[config.mk]
export PLATFORM = asap7
export DESIGN_NAME = rename_unit_flat
export DESIGN_NICKNAME = d
export VERILOG_FILES = /design/src/rtl/rename_unit_pkg.sv /design/src/rtl/rename_unit_if.sv /design/src/rtl/rename_free_list.sv /design/src/rtl/rename_unit.sv /design/src/flat_wrapper.sv
export SDC_FILE = /design/constraint.sdc
export NUM_CORES = 2
export LEC_CHECK = 0
export CELL_PAD_IN_SITES_DETAIL_PLACEMENT = 1
export CELL_PAD_IN_SITES_GLOBAL_PLACEMENT = 1
export CORE_MARGIN = 1
export CORE_UTILIZATION = 45
export CORNER = WC
export DETAILED_ROUTE_END_ITERATION = 10
export DONT_BUFFER_PORTS = 1
export PLACE_DENSITY = 0.88
export SKIP_CTS_REPAIR_TIMING = 1
export SLEW_MARGIN = 10
export SYNTH_ARGS = -nofsm -noshare
export SYNTH_HDL_FRONTEND = slang
export SYNTH_SLANG_ARGS = --single-unit
[constraint.sdc]
# times in ps, capacitances in fF
create_clock -name clk -period 1120 [get_ports clk]
set_clock_uncertainty 15 [all_clocks]
set_input_delay 224 -clock clk [delete_from_list [all_inputs] [get_ports clk]]
set_output_delay 224 -clock clk [all_outputs]
set_load 1 [all_outputs]
[src/rtl/rename_unit_pkg.sv]
// Shared widths, tag types and reset images for the rename slice.
// Latency: n/a (types and constants only).
// Backpressure: n/a.
package rename_unit_pkg;

  localparam int NUM_PHY  = 64;
  localparam int NUM_ARCH = 32;
  localparam int PHY_W    = $clog2(NUM_PHY);
  localparam int ARCH_W   = $clog2(NUM_ARCH);
  localparam int FL_DEPTH = NUM_PHY - NUM_ARCH;
  localparam int FL_PTR_W = $clog2(FL_DEPTH);
  localparam int FL_CNT_W = FL_PTR_W + 1;

  typedef logic [PHY_W-1:0]  phy_tag_t;
  typedef logic [ARCH_W-1:0] arch_reg_t;

  // Packed so whole-table copies (flush restore, reset) are single assignments
  typedef phy_tag_t [NUM_ARCH-1:0] rat_t;
  typedef phy_tag_t [FL_DEPTH-1:0] fl_mem_t;

  localparam phy_tag_t ZERO_TAG = '0;

  // Architectural register r maps to physical register r out of reset
  function automatic rat_t identity_rat();
    rat_t m;
    for (int i = 0; i < NUM_ARCH; i++) m[i] = phy_tag_t'(i);
    return m;
  endfunction

  // Tags above the architectural range start out free, in ascending order
  function automatic fl_mem_t fl_reset_image();
    fl_mem_t m;
    for (int i = 0; i < FL_DEPTH; i++) m[i] = phy_tag_t'(NUM_ARCH + i);
    return m;
  endfunction

endpackage

[src/rtl/rename_unit_if.sv]
// Decode-group, issue-window, wakeup and commit signals of the rename stage.
// Latency: n/a (wiring only).
// Backpressure: Stall from the window, Rename_stall back to decode.
interface rename_unit_if;
  import rename_unit_pkg::*;

  logic      flush;
  logic      Stall;
  logic      Rename_stall;

  logic      Inst1_Valid, Inst2_Valid;
  arch_reg_t Inst1_Rs, Inst1_Rt, Inst1_Rdst;
  arch_reg_t Inst2_Rs, Inst2_Rt, Inst2_Rdst;

  logic      RN_Inst1_Valid, RN_Inst2_Valid;
  phy_tag_t  RN_Inst1_Phydst, RN_Inst1_Src1, RN_Inst1_Src2;
  phy_tag_t  RN_Inst2_Phydst, RN_Inst2_Src1, RN_Inst2_Src2;
  logic      RN_Inst1_Src1_Wake, RN_Inst1_Src2_Wake;
  logic      RN_Inst2_Src1_Wake, RN_Inst2_Src2_Wake;

  logic      ALU0_Commit, ALU1_Commit, BU_Commit, DU_Commit;
  phy_tag_t  ALU0_Phydst, ALU1_Phydst, BU_Phydst, DU_Phydst;

  logic      Commit_1, Commit_2;
  phy_tag_t  Commit_Phy_1, Commit_Phy_2;
  arch_reg_t Commit_Rdst_1, Commit_Rdst_2;

  modport master (
    output flush, Stall,
    output Inst1_Valid, Inst2_Valid, Inst1_Rs, Inst1_Rt, Inst1_Rdst,
    output Inst2_Rs, Inst2_Rt, Inst2_Rdst,
    output ALU0_Commit, ALU1_Commit, BU_Commit, DU_Commit,
    output ALU0_Phydst, ALU1_Phydst, BU_Phydst, DU_Phydst,
    output Commit_1, Commit_2, Commit_Phy_1, Commit_Phy_2, Commit_Rdst_1, Commit_Rdst_2,
    input  Rename_stall,
    input  RN_Inst1_Valid, RN_Inst2_Valid,
    input  RN_Inst1_Phydst, RN_Inst1_Src1, RN_Inst1_Src2,
    input  RN_Inst2_Phydst, RN_Inst2_Src1, RN_Inst2_Src2,
    input  RN_Inst1_Src1_Wake, RN_Inst1_Src2_Wake, RN_Inst2_Src1_Wake, RN_Inst2_Src2_Wake
  );

  modport slave (
    input  flush, Stall,
    input  Inst1_Valid, Inst2_Valid, Inst1_Rs, Inst1_Rt, Inst1_Rdst,
    input  Inst2_Rs, Inst2_Rt, Inst2_Rdst,
    input  ALU0_Commit, ALU1_Commit, BU_Commit, DU_Commit,
    input  ALU0_Phydst, ALU1_Phydst, BU_Phydst, DU_Phydst,
    input  Commit_1, Commit_2, Commit_Phy_1, Commit_Phy_2, Commit_Rdst_1, Commit_Rdst_2,
    output Rename_stall,
    output RN_Inst1_Valid, RN_Inst2_Valid,
    output RN_Inst1_Phydst, RN_Inst1_Src1, RN_Inst1_Src2,
    output RN_Inst2_Phydst, RN_Inst2_Src1, RN_Inst2_Src2,
    output RN_Inst1_Src1_Wake, RN_Inst1_Src2_Wake, RN_Inst2_Src1_Wake, RN_Inst2_Src2_Wake
  );

endinterface

[src/rtl/rename_free_list.sv]
// Circular free-tag FIFO: 2 pops at head, 2 pushes at tail, retire_head checkpoint for flush.
// Latency: pop data is combinational from head; pointer/count updates at the next edge.
// Backpressure: none internally; the caller must never pop more than count.
module rename_free_list
  import rename_unit_pkg::*;
(
  input  logic                clk,
  input  logic                rst,
  input  logic                flush,
  input  logic [1:0]          pop_cnt,
  input  logic                push1_vld,
  input  phy_tag_t            push1_dat,
  input  logic                push2_vld,
  input  phy_tag_t            push2_dat,
  output phy_tag_t            pop1_dat,
  output phy_tag_t            pop2_dat,
  output logic [FL_CNT_W-1:0] count
);

  fl_mem_t               fifo;
  logic [FL_PTR_W-1:0]   head, retire_head, tail;
  logic [FL_PTR_W-1:0]   head_p1, tail_2nd, tail_nxt, rhead_nxt;
  logic [1:0]            push_cnt;
  logic [FL_CNT_W-1:0]   restore_cnt;

  // Pointers are FL_DEPTH-wide (power of two), so modulo wrap is free
  assign head_p1   = head + FL_PTR_W'(1);
  assign pop1_dat  = fifo[head];
  assign pop2_dat  = fifo[head_p1];

  // A lone slot-2 push lands at tail; pushes are packed in commit order
  assign push_cnt  = {1'b0, push1_vld} + {1'b0, push2_vld};
  assign tail_2nd  = tail + FL_PTR_W'(push1_vld);
  assign tail_nxt  = tail + FL_PTR_W'(push_cnt);
  // Every retiring writer consumed one allocated entry, so retire_head tracks pushes
  assign rhead_nxt = retire_head + FL_PTR_W'(push_cnt);
  // Equal pointers after restore mean the whole committed free set is available
  assign restore_cnt = (tail_nxt == rhead_nxt) ? FL_CNT_W'(FL_DEPTH)
                                               : {1'b0, tail_nxt - rhead_nxt};

  // Storage, pointers and speculative count; flush rolls head back to the retire checkpoint
  always_ff @(posedge clk or negedge rst) begin
    if (!rst) begin
      fifo        <= fl_reset_image();
      head        <= '0;
      retire_head <= '0;
      tail        <= '0;
      count       <= FL_CNT_W'(FL_DEPTH);
    end else begin
      if (push1_vld) fifo[tail]     <= push1_dat;
      if (push2_vld) fifo[tail_2nd] <= push2_dat;
      tail        <= tail_nxt;
      retire_head <= rhead_nxt;
      if (flush) begin
        head  <= rhead_nxt;
        count <= restore_cnt;
      end else begin
        head  <= head + FL_PTR_W'(pop_cnt);
        count <= count + FL_CNT_W'(push_cnt) - FL_CNT_W'(pop_cnt);
      end
    end
  end

  // Pushing into a full list means a tag was freed twice or never allocated
  property p_no_overflow;
    @(posedge clk) disable iff (!rst)
      ((FL_CNT_W+1)'(count) + (FL_CNT_W+1)'(push_cnt)) <=
      ((FL_CNT_W+1)'(FL_DEPTH) + (FL_CNT_W+1)'(pop_cnt));
  endproperty
  a_no_overflow: assert property (p_no_overflow);

endmodule

[src/rtl/rename_unit.sv]
// Two-wide rename: speculative/retirement RATs, ready table, free list, one output register.
// Latency: one cycle from accepted decode group to RN_* outputs.
// Backpressure: Rename_stall when free tags run short or Stall is high; RN_* hold under Stall.
module rename_unit
  import rename_unit_pkg::*;
(
  input logic         clk,
  input logic         rst,
  rename_unit_if.slave bus
);

  logic                alloc1, alloc2, do_rename;
  logic [1:0]          need;
  logic [FL_CNT_W-1:0] fl_count;
  phy_tag_t            fl_pop1, fl_pop2, new1, new2;

  logic                c1, c2;
  phy_tag_t            old1, old2;

  rat_t                srat, rrat, rrat_nxt;
  logic [NUM_PHY-1:0]  ready, wake_vec, ready_now;

  phy_tag_t            s11, s12, s21, s22;
  logic                w11, w12, w21, w22;
  logic                byp21, byp22;

  // Allocation demand and the stall seen by decode
  assign alloc1    = bus.Inst1_Valid && (bus.Inst1_Rdst != '0);
  assign alloc2    = bus.Inst1_Valid && bus.Inst2_Valid && (bus.Inst2_Rdst != '0);
  assign need      = {1'b0, alloc1} + {1'b0, alloc2};
  assign bus.Rename_stall = (FL_CNT_W'(need) > fl_count) || bus.Stall;
  assign do_rename = !bus.Rename_stall && !bus.flush;

  // Slot 2 takes the entry after whatever slot 1 consumed
  assign new1 = fl_pop1;
  assign new2 = alloc1 ? fl_pop2 : fl_pop1;

  // Wakeup strobes of this cycle, folded into the ready view; tag 0 is permanently ready
  always_comb begin
    wake_vec = '0;
    if (bus.ALU0_Commit) wake_vec[bus.ALU0_Phydst] = 1'b1;
    if (bus.ALU1_Commit) wake_vec[bus.ALU1_Phydst] = 1'b1;
    if (bus.BU_Commit)   wake_vec[bus.BU_Phydst]   = 1'b1;
    if (bus.DU_Commit)   wake_vec[bus.DU_Phydst]   = 1'b1;
  end
  assign ready_now = ready | wake_vec | NUM_PHY'(1);

  // Source lookup; slot 2 forwards slot 1's fresh tag, which cannot be ready yet
  assign byp21 = alloc1 && (bus.Inst2_Rs == bus.Inst1_Rdst);
  assign byp22 = alloc1 && (bus.Inst2_Rt == bus.Inst1_Rdst);
  assign s11   = srat[bus.Inst1_Rs];
  assign s12   = srat[bus.Inst1_Rt];
  assign s21   = byp21 ? new1 : srat[bus.Inst2_Rs];
  assign s22   = byp22 ? new1 : srat[bus.Inst2_Rt];
  assign w11   = ready_now[s11];
  assign w12   = ready_now[s12];
  assign w21   = !byp21 && ready_now[s21];
  assign w22   = !byp22 && ready_now[s22];

  // Retirement: the tag being overwritten is the one that becomes free
  assign c1   = bus.Commit_1 && (bus.Commit_Rdst_1 != '0);
  assign c2   = bus.Commit_2 && (bus.Commit_Rdst_2 != '0);
  assign old1 = rrat[bus.Commit_Rdst_1];
  assign old2 = (c1 && (bus.Commit_Rdst_2 == bus.Commit_Rdst_1)) ? bus.Commit_Phy_1
                                                                  : rrat[bus.Commit_Rdst_2];

  // Retirement RAT after this cycle's commits; also the flush restore image
  always_comb begin
    rrat_nxt = rrat;
    if (c1) rrat_nxt[bus.Commit_Rdst_1] = bus.Commit_Phy_1;
    if (c2) rrat_nxt[bus.Commit_Rdst_2] = bus.Commit_Phy_2;
  end

  rename_free_list u_fl (
    .clk       (clk),
    .rst       (rst),
    .flush     (bus.flush),
    .pop_cnt   (do_rename ? need : 2'd0),
    .push1_vld (c1),
    .push1_dat (old1),
    .push2_vld (c2),
    .push2_dat (old2),
    .pop1_dat  (fl_pop1),
    .pop2_dat  (fl_pop2),
    .count     (fl_count)
  );

  // Both RATs; a same-Rdst pair leaves slot 2's tag because its write comes last
  always_ff @(posedge clk or negedge rst) begin
    if (!rst) begin
      srat <= identity_rat();
      rrat <= identity_rat();
    end else begin
      rrat <= rrat_nxt;
      if (bus.flush) begin
        srat <= rrat_nxt;
      end else if (do_rename) begin
        if (alloc1) srat[bus.Inst1_Rdst] <= new1;
        if (alloc2) srat[bus.Inst2_Rdst] <= new2;
      end
    end
  end

  // Ready table: wakeups set, fresh allocations clear, flush sets everything
  always_ff @(posedge clk or negedge rst) begin
    if (!rst) begin
      ready <= '1;
    end else if (bus.flush) begin
      ready <= '1;
    end else begin
      ready <= ready_now;
      if (do_rename && alloc1) ready[new1] <= 1'b0;
      if (do_rename && alloc2) ready[new2] <= 1'b0;
    end
  end

  // Output register: load on accept, hold under Stall while still catching wakeups
  always_ff @(posedge clk or negedge rst) begin
    if (!rst) begin
      bus.RN_Inst1_Valid     <= 1'b0;
      bus.RN_Inst2_Valid     <= 1'b0;
      bus.RN_Inst1_Phydst    <= ZERO_TAG;
      bus.RN_Inst1_Src1      <= ZERO_TAG;
      bus.RN_Inst1_Src2      <= ZERO_TAG;
      bus.RN_Inst2_Phydst    <= ZERO_TAG;
      bus.RN_Inst2_Src1      <= ZERO_TAG;
      bus.RN_Inst2_Src2      <= ZERO_TAG;
      bus.RN_Inst1_Src1_Wake <= 1'b0;
      bus.RN_Inst1_Src2_Wake <= 1'b0;
      bus.RN_Inst2_Src1_Wake <= 1'b0;
      bus.RN_Inst2_Src2_Wake <= 1'b0;
    end else if (bus.flush) begin
      bus.RN_Inst1_Valid <= 1'b0;
      bus.RN_Inst2_Valid <= 1'b0;
    end else if (bus.Stall) begin
      bus.RN_Inst1_Src1_Wake <= bus.RN_Inst1_Src1_Wake | wake_vec[bus.RN_Inst1_Src1];
      bus.RN_Inst1_Src2_Wake <= bus.RN_Inst1_Src2_Wake | wake_vec[bus.RN_Inst1_Src2];
      bus.RN_Inst2_Src1_Wake <= bus.RN_Inst2_Src1_Wake | wake_vec[bus.RN_Inst2_Src1];
      bus.RN_Inst2_Src2_Wake <= bus.RN_Inst2_Src2_Wake | wake_vec[bus.RN_Inst2_Src2];
    end else if (do_rename) begin
      bus.RN_Inst1_Valid     <= bus.Inst1_Valid;
      bus.RN_Inst2_Valid     <= bus.Inst1_Valid && bus.Inst2_Valid;
      bus.RN_Inst1_Phydst    <= alloc1 ? new1 : ZERO_TAG;
      bus.RN_Inst2_Phydst    <= alloc2 ? new2 : ZERO_TAG;
      bus.RN_Inst1_Src1      <= s11;
      bus.RN_Inst1_Src2      <= s12;
      bus.RN_Inst2_Src1      <= s21;
      bus.RN_Inst2_Src2      <= s22;
      bus.RN_Inst1_Src1_Wake <= w11;
      bus.RN_Inst1_Src2_Wake <= w12;
      bus.RN_Inst2_Src1_Wake <= w21;
      bus.RN_Inst2_Src2_Wake <= w22;
    end else begin
      bus.RN_Inst1_Valid <= 1'b0;
      bus.RN_Inst2_Valid <= 1'b0;
    end
  end

endmodule

[src/flat_wrapper.sv]
// flat-port wrapper written by rule: the top's interface ports become plain ports
module rename_unit_flat import rename_unit_pkg::*;
  (clk, rst, bus_flush, bus_Stall, bus_Inst1_Valid, bus_Inst2_Valid, bus_Inst1_Rs, bus_Inst1_Rt, bus_Inst1_Rdst, bus_Inst2_Rs, bus_Inst2_Rt, bus_Inst2_Rdst, bus_ALU0_Commit, bus_ALU1_Commit, bus_BU_Commit, bus_DU_Commit, bus_ALU0_Phydst, bus_ALU1_Phydst, bus_BU_Phydst, bus_DU_Phydst, bus_Commit_1, bus_Commit_2, bus_Commit_Phy_1, bus_Commit_Phy_2, bus_Commit_Rdst_1, bus_Commit_Rdst_2, bus_Rename_stall, bus_RN_Inst1_Valid, bus_RN_Inst2_Valid, bus_RN_Inst1_Phydst, bus_RN_Inst1_Src1, bus_RN_Inst1_Src2, bus_RN_Inst2_Phydst, bus_RN_Inst2_Src1, bus_RN_Inst2_Src2, bus_RN_Inst1_Src1_Wake, bus_RN_Inst1_Src2_Wake, bus_RN_Inst2_Src1_Wake, bus_RN_Inst2_Src2_Wake);
  rename_unit_if bus_i ();
  input logic clk;
  input logic rst;
  input wire logic [$bits(bus_i.flush)-1:0] bus_flush;
  input wire logic [$bits(bus_i.Stall)-1:0] bus_Stall;
  input wire logic [$bits(bus_i.Inst1_Valid)-1:0] bus_Inst1_Valid;
  input wire logic [$bits(bus_i.Inst2_Valid)-1:0] bus_Inst2_Valid;
  input wire logic [$bits(bus_i.Inst1_Rs)-1:0] bus_Inst1_Rs;
  input wire logic [$bits(bus_i.Inst1_Rt)-1:0] bus_Inst1_Rt;
  input wire logic [$bits(bus_i.Inst1_Rdst)-1:0] bus_Inst1_Rdst;
  input wire logic [$bits(bus_i.Inst2_Rs)-1:0] bus_Inst2_Rs;
  input wire logic [$bits(bus_i.Inst2_Rt)-1:0] bus_Inst2_Rt;
  input wire logic [$bits(bus_i.Inst2_Rdst)-1:0] bus_Inst2_Rdst;
  input wire logic [$bits(bus_i.ALU0_Commit)-1:0] bus_ALU0_Commit;
  input wire logic [$bits(bus_i.ALU1_Commit)-1:0] bus_ALU1_Commit;
  input wire logic [$bits(bus_i.BU_Commit)-1:0] bus_BU_Commit;
  input wire logic [$bits(bus_i.DU_Commit)-1:0] bus_DU_Commit;
  input wire logic [$bits(bus_i.ALU0_Phydst)-1:0] bus_ALU0_Phydst;
  input wire logic [$bits(bus_i.ALU1_Phydst)-1:0] bus_ALU1_Phydst;
  input wire logic [$bits(bus_i.BU_Phydst)-1:0] bus_BU_Phydst;
  input wire logic [$bits(bus_i.DU_Phydst)-1:0] bus_DU_Phydst;
  input wire logic [$bits(bus_i.Commit_1)-1:0] bus_Commit_1;
  input wire logic [$bits(bus_i.Commit_2)-1:0] bus_Commit_2;
  input wire logic [$bits(bus_i.Commit_Phy_1)-1:0] bus_Commit_Phy_1;
  input wire logic [$bits(bus_i.Commit_Phy_2)-1:0] bus_Commit_Phy_2;
  input wire logic [$bits(bus_i.Commit_Rdst_1)-1:0] bus_Commit_Rdst_1;
  input wire logic [$bits(bus_i.Commit_Rdst_2)-1:0] bus_Commit_Rdst_2;
  output wire logic [$bits(bus_i.Rename_stall)-1:0] bus_Rename_stall;
  output wire logic [$bits(bus_i.RN_Inst1_Valid)-1:0] bus_RN_Inst1_Valid;
  output wire logic [$bits(bus_i.RN_Inst2_Valid)-1:0] bus_RN_Inst2_Valid;
  output wire logic [$bits(bus_i.RN_Inst1_Phydst)-1:0] bus_RN_Inst1_Phydst;
  output wire logic [$bits(bus_i.RN_Inst1_Src1)-1:0] bus_RN_Inst1_Src1;
  output wire logic [$bits(bus_i.RN_Inst1_Src2)-1:0] bus_RN_Inst1_Src2;
  output wire logic [$bits(bus_i.RN_Inst2_Phydst)-1:0] bus_RN_Inst2_Phydst;
  output wire logic [$bits(bus_i.RN_Inst2_Src1)-1:0] bus_RN_Inst2_Src1;
  output wire logic [$bits(bus_i.RN_Inst2_Src2)-1:0] bus_RN_Inst2_Src2;
  output wire logic [$bits(bus_i.RN_Inst1_Src1_Wake)-1:0] bus_RN_Inst1_Src1_Wake;
  output wire logic [$bits(bus_i.RN_Inst1_Src2_Wake)-1:0] bus_RN_Inst1_Src2_Wake;
  output wire logic [$bits(bus_i.RN_Inst2_Src1_Wake)-1:0] bus_RN_Inst2_Src1_Wake;
  output wire logic [$bits(bus_i.RN_Inst2_Src2_Wake)-1:0] bus_RN_Inst2_Src2_Wake;
  assign bus_i.flush = bus_flush;
  assign bus_i.Stall = bus_Stall;
  assign bus_i.Inst1_Valid = bus_Inst1_Valid;
  assign bus_i.Inst2_Valid = bus_Inst2_Valid;
  assign bus_i.Inst1_Rs = bus_Inst1_Rs;
  assign bus_i.Inst1_Rt = bus_Inst1_Rt;
  assign bus_i.Inst1_Rdst = bus_Inst1_Rdst;
  assign bus_i.Inst2_Rs = bus_Inst2_Rs;
  assign bus_i.Inst2_Rt = bus_Inst2_Rt;
  assign bus_i.Inst2_Rdst = bus_Inst2_Rdst;
  assign bus_i.ALU0_Commit = bus_ALU0_Commit;
  assign bus_i.ALU1_Commit = bus_ALU1_Commit;
  assign bus_i.BU_Commit = bus_BU_Commit;
  assign bus_i.DU_Commit = bus_DU_Commit;
  assign bus_i.ALU0_Phydst = bus_ALU0_Phydst;
  assign bus_i.ALU1_Phydst = bus_ALU1_Phydst;
  assign bus_i.BU_Phydst = bus_BU_Phydst;
  assign bus_i.DU_Phydst = bus_DU_Phydst;
  assign bus_i.Commit_1 = bus_Commit_1;
  assign bus_i.Commit_2 = bus_Commit_2;
  assign bus_i.Commit_Phy_1 = bus_Commit_Phy_1;
  assign bus_i.Commit_Phy_2 = bus_Commit_Phy_2;
  assign bus_i.Commit_Rdst_1 = bus_Commit_Rdst_1;
  assign bus_i.Commit_Rdst_2 = bus_Commit_Rdst_2;
  assign bus_Rename_stall = bus_i.Rename_stall;
  assign bus_RN_Inst1_Valid = bus_i.RN_Inst1_Valid;
  assign bus_RN_Inst2_Valid = bus_i.RN_Inst2_Valid;
  assign bus_RN_Inst1_Phydst = bus_i.RN_Inst1_Phydst;
  assign bus_RN_Inst1_Src1 = bus_i.RN_Inst1_Src1;
  assign bus_RN_Inst1_Src2 = bus_i.RN_Inst1_Src2;
  assign bus_RN_Inst2_Phydst = bus_i.RN_Inst2_Phydst;
  assign bus_RN_Inst2_Src1 = bus_i.RN_Inst2_Src1;
  assign bus_RN_Inst2_Src2 = bus_i.RN_Inst2_Src2;
  assign bus_RN_Inst1_Src1_Wake = bus_i.RN_Inst1_Src1_Wake;
  assign bus_RN_Inst1_Src2_Wake = bus_i.RN_Inst1_Src2_Wake;
  assign bus_RN_Inst2_Src1_Wake = bus_i.RN_Inst2_Src1_Wake;
  assign bus_RN_Inst2_Src2_Wake = bus_i.RN_Inst2_Src2_Wake;
  rename_unit u_core (.clk(clk), .rst(rst), .bus(bus_i));
endmodule
# Word level (Yosys, flattened, before mapping)
# Cells that the tools add are included.
# word_totals
reg_bits	703
wordCells	323
# op_classes
n_addsub	10
order_cmp	39
n_eq_ne	5
muxes	104
bitwise	14
reduce_logical	38
# ops
cell	count
two-way mux 192 bit	10
bitwise mux 192 bit	6
two-way mux 64 bit	8
OR 64 bit	4
binary-select mux 6 bit (select 5 bit)	8
demux 6 bit (select 5 bit)	6
two-way mux 6 bit	22
AND 64 bit	2
inverter 64 bit	2
< comparator 6 x 7 -> 1 bit (second input constant)	14
< comparator 5 x 6 -> 1 bit (second input constant)	12
binary-select mux 1 bit (select 6 bit)	8
demux 1 bit (select 6 bit)	6
>= comparator 6 x 1 -> 1 bit (second input constant)	6
>= comparator 5 x 1 -> 1 bit (second input constant)	6
two-way mux 1 bit	28
logical AND 1 bit	25
== test 5 bit	4
nonzero test 5 bit	4
adder 5 x 2 -> 5 bit	3
adder 6 x 2 -> 6 bit	1
> comparator 2 x 6 -> 1 bit	1
subtractor 6 x 2 -> 6 bit	1
adder 5 x 1 -> 5 bit	1
other kinds (13)	22

# Longest topological paths before layout
# depth
word_depth	18
mapped_depth	17
depth_no_buf	15

# Modules after synthesis
# From an unflattened synthesis, not the netlist that was laid out.
# unflattened
hier_cells	7880
area_unflattened_um2	935.555
# modules_own_cells
mod	n_inst	cells_per_inst	area_each_um2	seq_area_each_um2
rename_unit	1	6241	721.316	180.821
rename_free_list	1	1639	214.239	80.744

# Worst setup path after synthesis
# No wires, ideal clock.
# synth_path
kind	input to register
start	input port bus_Inst1_Rdst[4]
end	register u_core.u_fl.count[3]
setup_time_ps	34.8
arrival_ps	1133.9
t_required_ps	1070.2
path_slack_ps	-63.7
stages	16
n_path_buf	2
cell_sequence	BUFx3 -> OR5x1 -> AO22x1 -> AO32x1 -> AOI21x1 -> NAND2x1 -> BUFx2 -> OR3x1 -> INVx1 -> FAx1 -> FAx1 -> INVx1 -> FAx1 -> XNOR2x2 -> XNOR2x2 -> AO21x1
# synth_between
elab_chain_len	10
# synth_rtl
item	line_no	source
start, declared	flat_wrapper.sv:13	input wire logic [$bits(bus_i.Inst1_Rdst)-1:0] bus_Inst1_Rdst;
nonzero test 5 bit *	rename_unit.sv:28	assign alloc1 = bus.Inst1_Valid && (bus.Inst1_Rdst != '0);
logical AND 1 bit *	rename_unit.sv:28	
adder 1 x 1 -> 2 bit *	rename_unit.sv:30	assign need = {1'b0, alloc1} + {1'b0, alloc2};
> comparator 2 x 6 -> 1 bit	rename_unit.sv:31	assign bus.Rename_stall = (FL_CNT_W'(need) > fl_count) || bus.Stall;
logical OR 1 bit	rename_unit.sv:31	
zero test 1 bit	rename_unit.sv:32	assign do_rename = !bus.Rename_stall && !bus.flush;
logical AND 1 bit	rename_unit.sv:32	
two-way mux 2 bit *	rename_unit.sv:78	.pop_cnt (do_rename ? need : 2'd0),
subtractor 6 x 2 -> 6 bit *	rename_free_list.sv:59	count <= count + FL_CNT_W'(push_cnt) - FL_CNT_W'(pop_cnt);
two-way mux 6 bit *	rename_free_list.sv:54	if (flush) begin
end signal, assigned	rename_free_list.sv:48	count <= FL_CNT_W'(FL_DEPTH);
end signal, assigned	rename_free_list.sv:56	count <= restore_cnt;
end signal, assigned	rename_free_list.sv:59	
end, declared	rename_free_list.sv:17	output logic [FL_CNT_W-1:0] count
# Every way passes the cells marked *; elsewhere a longest branch is shown, timed or not.
# A chain may end at the register's enable or synchronous reset.

# Worst setup path in the final report
# layout_path
start	register u_core.u_fl.head[1]
end	register, netlist name u_core.bus.RN_Inst2_Src1_Wake
# layout_between
elab_chain_len	8
# layout_rtl
item	line_no	source
start, declared	rename_free_list.sv:21	logic [FL_PTR_W-1:0] head, retire_head, tail;
start signal, assigned	rename_free_list.sv:55	head <= rhead_nxt;
start signal, assigned	rename_free_list.sv:58	head <= head + FL_PTR_W'(pop_cnt);
binary-select mux 6 bit (select 5 bit)	rename_free_list.sv:28	assign pop1_dat = fifo[head];
two-way mux 6 bit (implied by the code)	rename_free_list.sv:28	
two-way mux 6 bit	rename_unit.sv:53	assign s21 = byp21 ? new1 : srat[bus.Inst2_Rs];
binary-select mux 1 bit (select 6 bit)	rename_unit.sv:57	assign w21 = !byp21 && ready_now[s21];
two-way mux 1 bit (implied by the code)	rename_unit.sv:57	
logical AND 1 bit	rename_unit.sv:57	
two-way mux 1 bit	rename_unit.sv:140	end else if (do_rename) begin
two-way mux 1 bit	rename_unit.sv:135	end else if (bus.Stall) begin
# No other way between the ends. The select of a mux whose other input is x is not followed.

==> summary.md <==
| Metric | Value |
|---|---|
| Share of cells above drive strength 1 | `27.03%` |
| Total track usage | `17.57%` |
| CTS H-tree depth | `2` |
| Critical path type | `reg2reg` |
| Worst EP arrival | `1169 ps` |
| FF-to-FF path depth | `14` |
| Fill count | `13530` |
| Chip Height | `47.63 µm` |
| CTS root buf | `BUFx16f` |
| R2r endpoint | `u_core.bus.RN_Inst2_Src1_Wake` |
| Core footprint | `2067 µm²` |
| M2 wire length | `9418 µm` |
| Wirelength per Cell | `4.189 µm` |
| Via count | `86110` |
| Critical path fanouts, max | `90` |
| Worst Setup EP | `u_core.bus.RN_Inst2_Src1_Wake` |
| Post-Layout Cell Count | `8361` |
| Synth Cell Area | `937.0 µm²` |
| GRT overflow | `0` |
| DIE WIDTH | `47.63 µm` |
| Status | `complete, but fails checks` |
| # diodes | `0` |
| R2R Setup Slk | `53 ps` |
| Post-route ant nets | `0` |
| Overall routed net length | `35020 µm` |
| Routability cong. | `0.6898` |
| Leak pwr | `8939 nW` |
| Reg2Reg Launch Point | `u_core.u_fl.head[1]` |
| Fin nets | `8004` |
| Startpoint types | `register` |
| Cell Rows | `168` |
| Element type at the critical path end | `register` |
| Finish-stage setup viols | `0` |
| IO Count | `131` |
| WP data required | `1222 ps` |
| DRT Pass-1 Iters | `7` |
| Final Cycle Share | `95.24%` |
| Clock Sink Count | `690` |
| Max-Cap Viols | `0` |
| Vias in the first global route | `73130` |
| Worst skew pair latency | `136 ps` |
| Via/cell ratio | `10.30` |
| CTS Buffer Depth | `3` |
| Min Tclk post-route | `1067 ps` |
| RSZ-0062 raised after global routing | `no` |
| Final Hold Fails | `0` |
| CTS buffer count | `43` |
| Setup TNS | `0 ps` |
| Post-Syn Instances | `7782` |
| Die ar. | `2269 µm²` |
| Setup slack at placement | `71.50 ps` |
| Power per Cell Area | `3542 nW/µm²` |
| First-pass GRT wire length | `48560 µm` |
| DR WL M3 | `16010 µm` |
| Leading cell types in the layout, fill and taps excluded | `OA211x2 (1087), NAND2x1 (1050), AO21x1 (1021)` |
| Rel. slew slack | `-10.85%` |
| Initial core utilization | `45.32%` |
| Post-synthesis sequential area ratio | `27.91%` |
| Maximum vdd ir drop | `2.654 mV` |
| Slew Limit Fails | `53` |
| Synth Warn # | `1` |
| Most common cell after layout, fill and taps aside | `OA211x2` |
| Ys flop type | `DFFASRHQNx1` |
| Buffers on Ports | `0` |
| CTS tree | `done` |
| Violated checks | `slew limit` |
| Hpwl dp | `25030 µm` |
| Min-delay worst type | `reg2reg` |
| Dpl cells | `8282` |
| Netlist cell types | `49` |
| Yosys reg bits | `690` |
| Synth async-reset ratio | `100.0%` |
| DRT iter0 DRCs | `3865` |
| Slew @ Worst Pin | `354.7 ps` |
| Crit. Startpoint | `u_core.u_fl.head[1]` |
| Worst hold slack | `78.69 ps` |
| Area Overhead vs Synth | `2.387%` |
| Clock transition at the registers of the reported paths | `23 ps` |
| DRC viols | `0` |
| Post-Syn Area per Cell | `0.1204 µm²` |
| Largest net degree at the start of global routing | `263` |
| M4 wire length | `7400 µm` |
| Max Clock Freq | `0.9375 GHz` |
| Final setup margin | `53.31 ps` |
[critical path, cell delays in order (launching register included)]
cell         delay [ps]
DFFASRHQNx1         119
BUFx6f               92
NAND2x1              30
OA211x2              67
OR4x1                67
OA211x2              83
AND3x1               99
NOR2x2              102
BUFx2                86
AOI211x1             42
OR3x1                50
OA31x2               44
AO211x2              39
AOI22x1              24
AOI22x1              19
[flip-flops by register name, indices dropped and copies added (netlist names)]
name and flops:
u_core.bus.RN_Inst1_Phydst 6, u_core.bus.RN_Inst1_Src1 6, u_core.bus.RN_Inst1_Src1_Wake 1, u_core.bus.RN_Inst1_Src2 6
u_core.bus.RN_Inst1_Src2_Wake 1, u_core.bus.RN_Inst1_Valid 1, u_core.bus.RN_Inst2_Phydst 6, u_core.bus.RN_Inst2_Src1 6
u_core.bus.RN_Inst2_Src1_Wake 1, u_core.bus.RN_Inst2_Src2 6, u_core.bus.RN_Inst2_Src2_Wake 1, u_core.bus.RN_Inst2_Valid 1
u_core.ready 63, u_core.rrat 186, u_core.srat 186, u_core.u_fl.count 6
u_core.u_fl.fifo 192, u_core.u_fl.head 5, u_core.u_fl.retire_head 5, u_core.u_fl.tail 5
[area by class of cell]
cell class / instances / area (µm²) / area share, %
clock buffer: 62 / 20.91 / 2.179
clock inverter: 16 / 2.989 / 0.3115
inverter: 561 / 24.73 / 2.577
multi-input combinational: 5801 / 595.5 / 62.07
sequential: 690 / 261.6 / 27.26
tap: 421 / 12.28 / 1.280
tie: 690 / 30.18 / 3.146
timing repair buffer: 120 / 11.23 / 1.170
[how the worst min path moves through the flow]
| stage | from | endpoint | slack [ps] | cells past startpoint |
|---|---|---|---|---|
| 3_3_place_gp | u_core.bus.RN_Inst2_Src1_Wake | u_core.bus.RN_Inst2_Src1_Wake | 76 | 1 |
| 6_report | u_core.bus.RN_Inst2_Src1_Wake | u_core.bus.RN_Inst2_Src1_Wake | 79 | 1 |
| 3_5_place_dp | u_core.bus.RN_Inst2_Src1_Wake | u_core.bus.RN_Inst2_Src1_Wake | 78 | 1 |
| 2_1_floorplan | u_core.bus.RN_Inst2_Src1_Wake | u_core.bus.RN_Inst2_Src1_Wake | 68 | 1 |
| 5_1_grt | u_core.bus.RN_Inst2_Src1_Wake | u_core.bus.RN_Inst2_Src1_Wake | 82 | 1 |
| 4_1_cts | rst | u_core.srat[33] | 75 | 1 |
[cells in the mapped netlist, drive strengths merged, types with 75 or more instances]
cell type	count	area share, %
OA211	1087	14
NAND2	1052	9.8
AO21	1028	9.6
BUF	729	5.9
DFFASRHQN	690	28
INV	561	2.6
AO221	394	6.1
OR3	368	3.4
NOR2	353	3.3
OA21	343	3.7
AND2	327	3.1
AND3	215	2.0
OR2	75	0.70
[routing by layer]
metal | vias up | share of wire (%) | global-route usage, %
M4 | 1343 | 21 | 8.452
M3 | 10730 | 46 | 33.79
M6 | 24 | 0.21 | 0.08705
M2 | 45950 | 27 | 37.96
M1 | 27970 | - | -
M7 | - | 0.35 | 0.5258
M5 | 91 | 5.7 | 5.980
[logic make-up after synthesis]
group           synth area share (%)
compound gates                 38.57
flops                          27.91
other cells                 0.004668
simple gates                   24.05
buf+inv                        8.549
fa+ha+maj                     0.1961
xor+xnor                      0.7189
[metrics by stage]
step	instance area [µm²]	total power, mW	util, %
global route	959.4	3.453	46.41
floorplan	967.7	2.477	-
global placement	935.0	2.733	45.23
CTS	958.9	3.330	46.39
detailed placement	935.0	2.764	45.23
finish	959.4	3.399	46.41
[power by group]
part | internal [mW] | leakage (nW) | switching, mW
clock | 0.337 | 503 | 0.232
sequential | 0.762 | 1730 | 0.188
combinational | 0.839 | 6710 | 1.03
(Power assumes the default switching activity.)
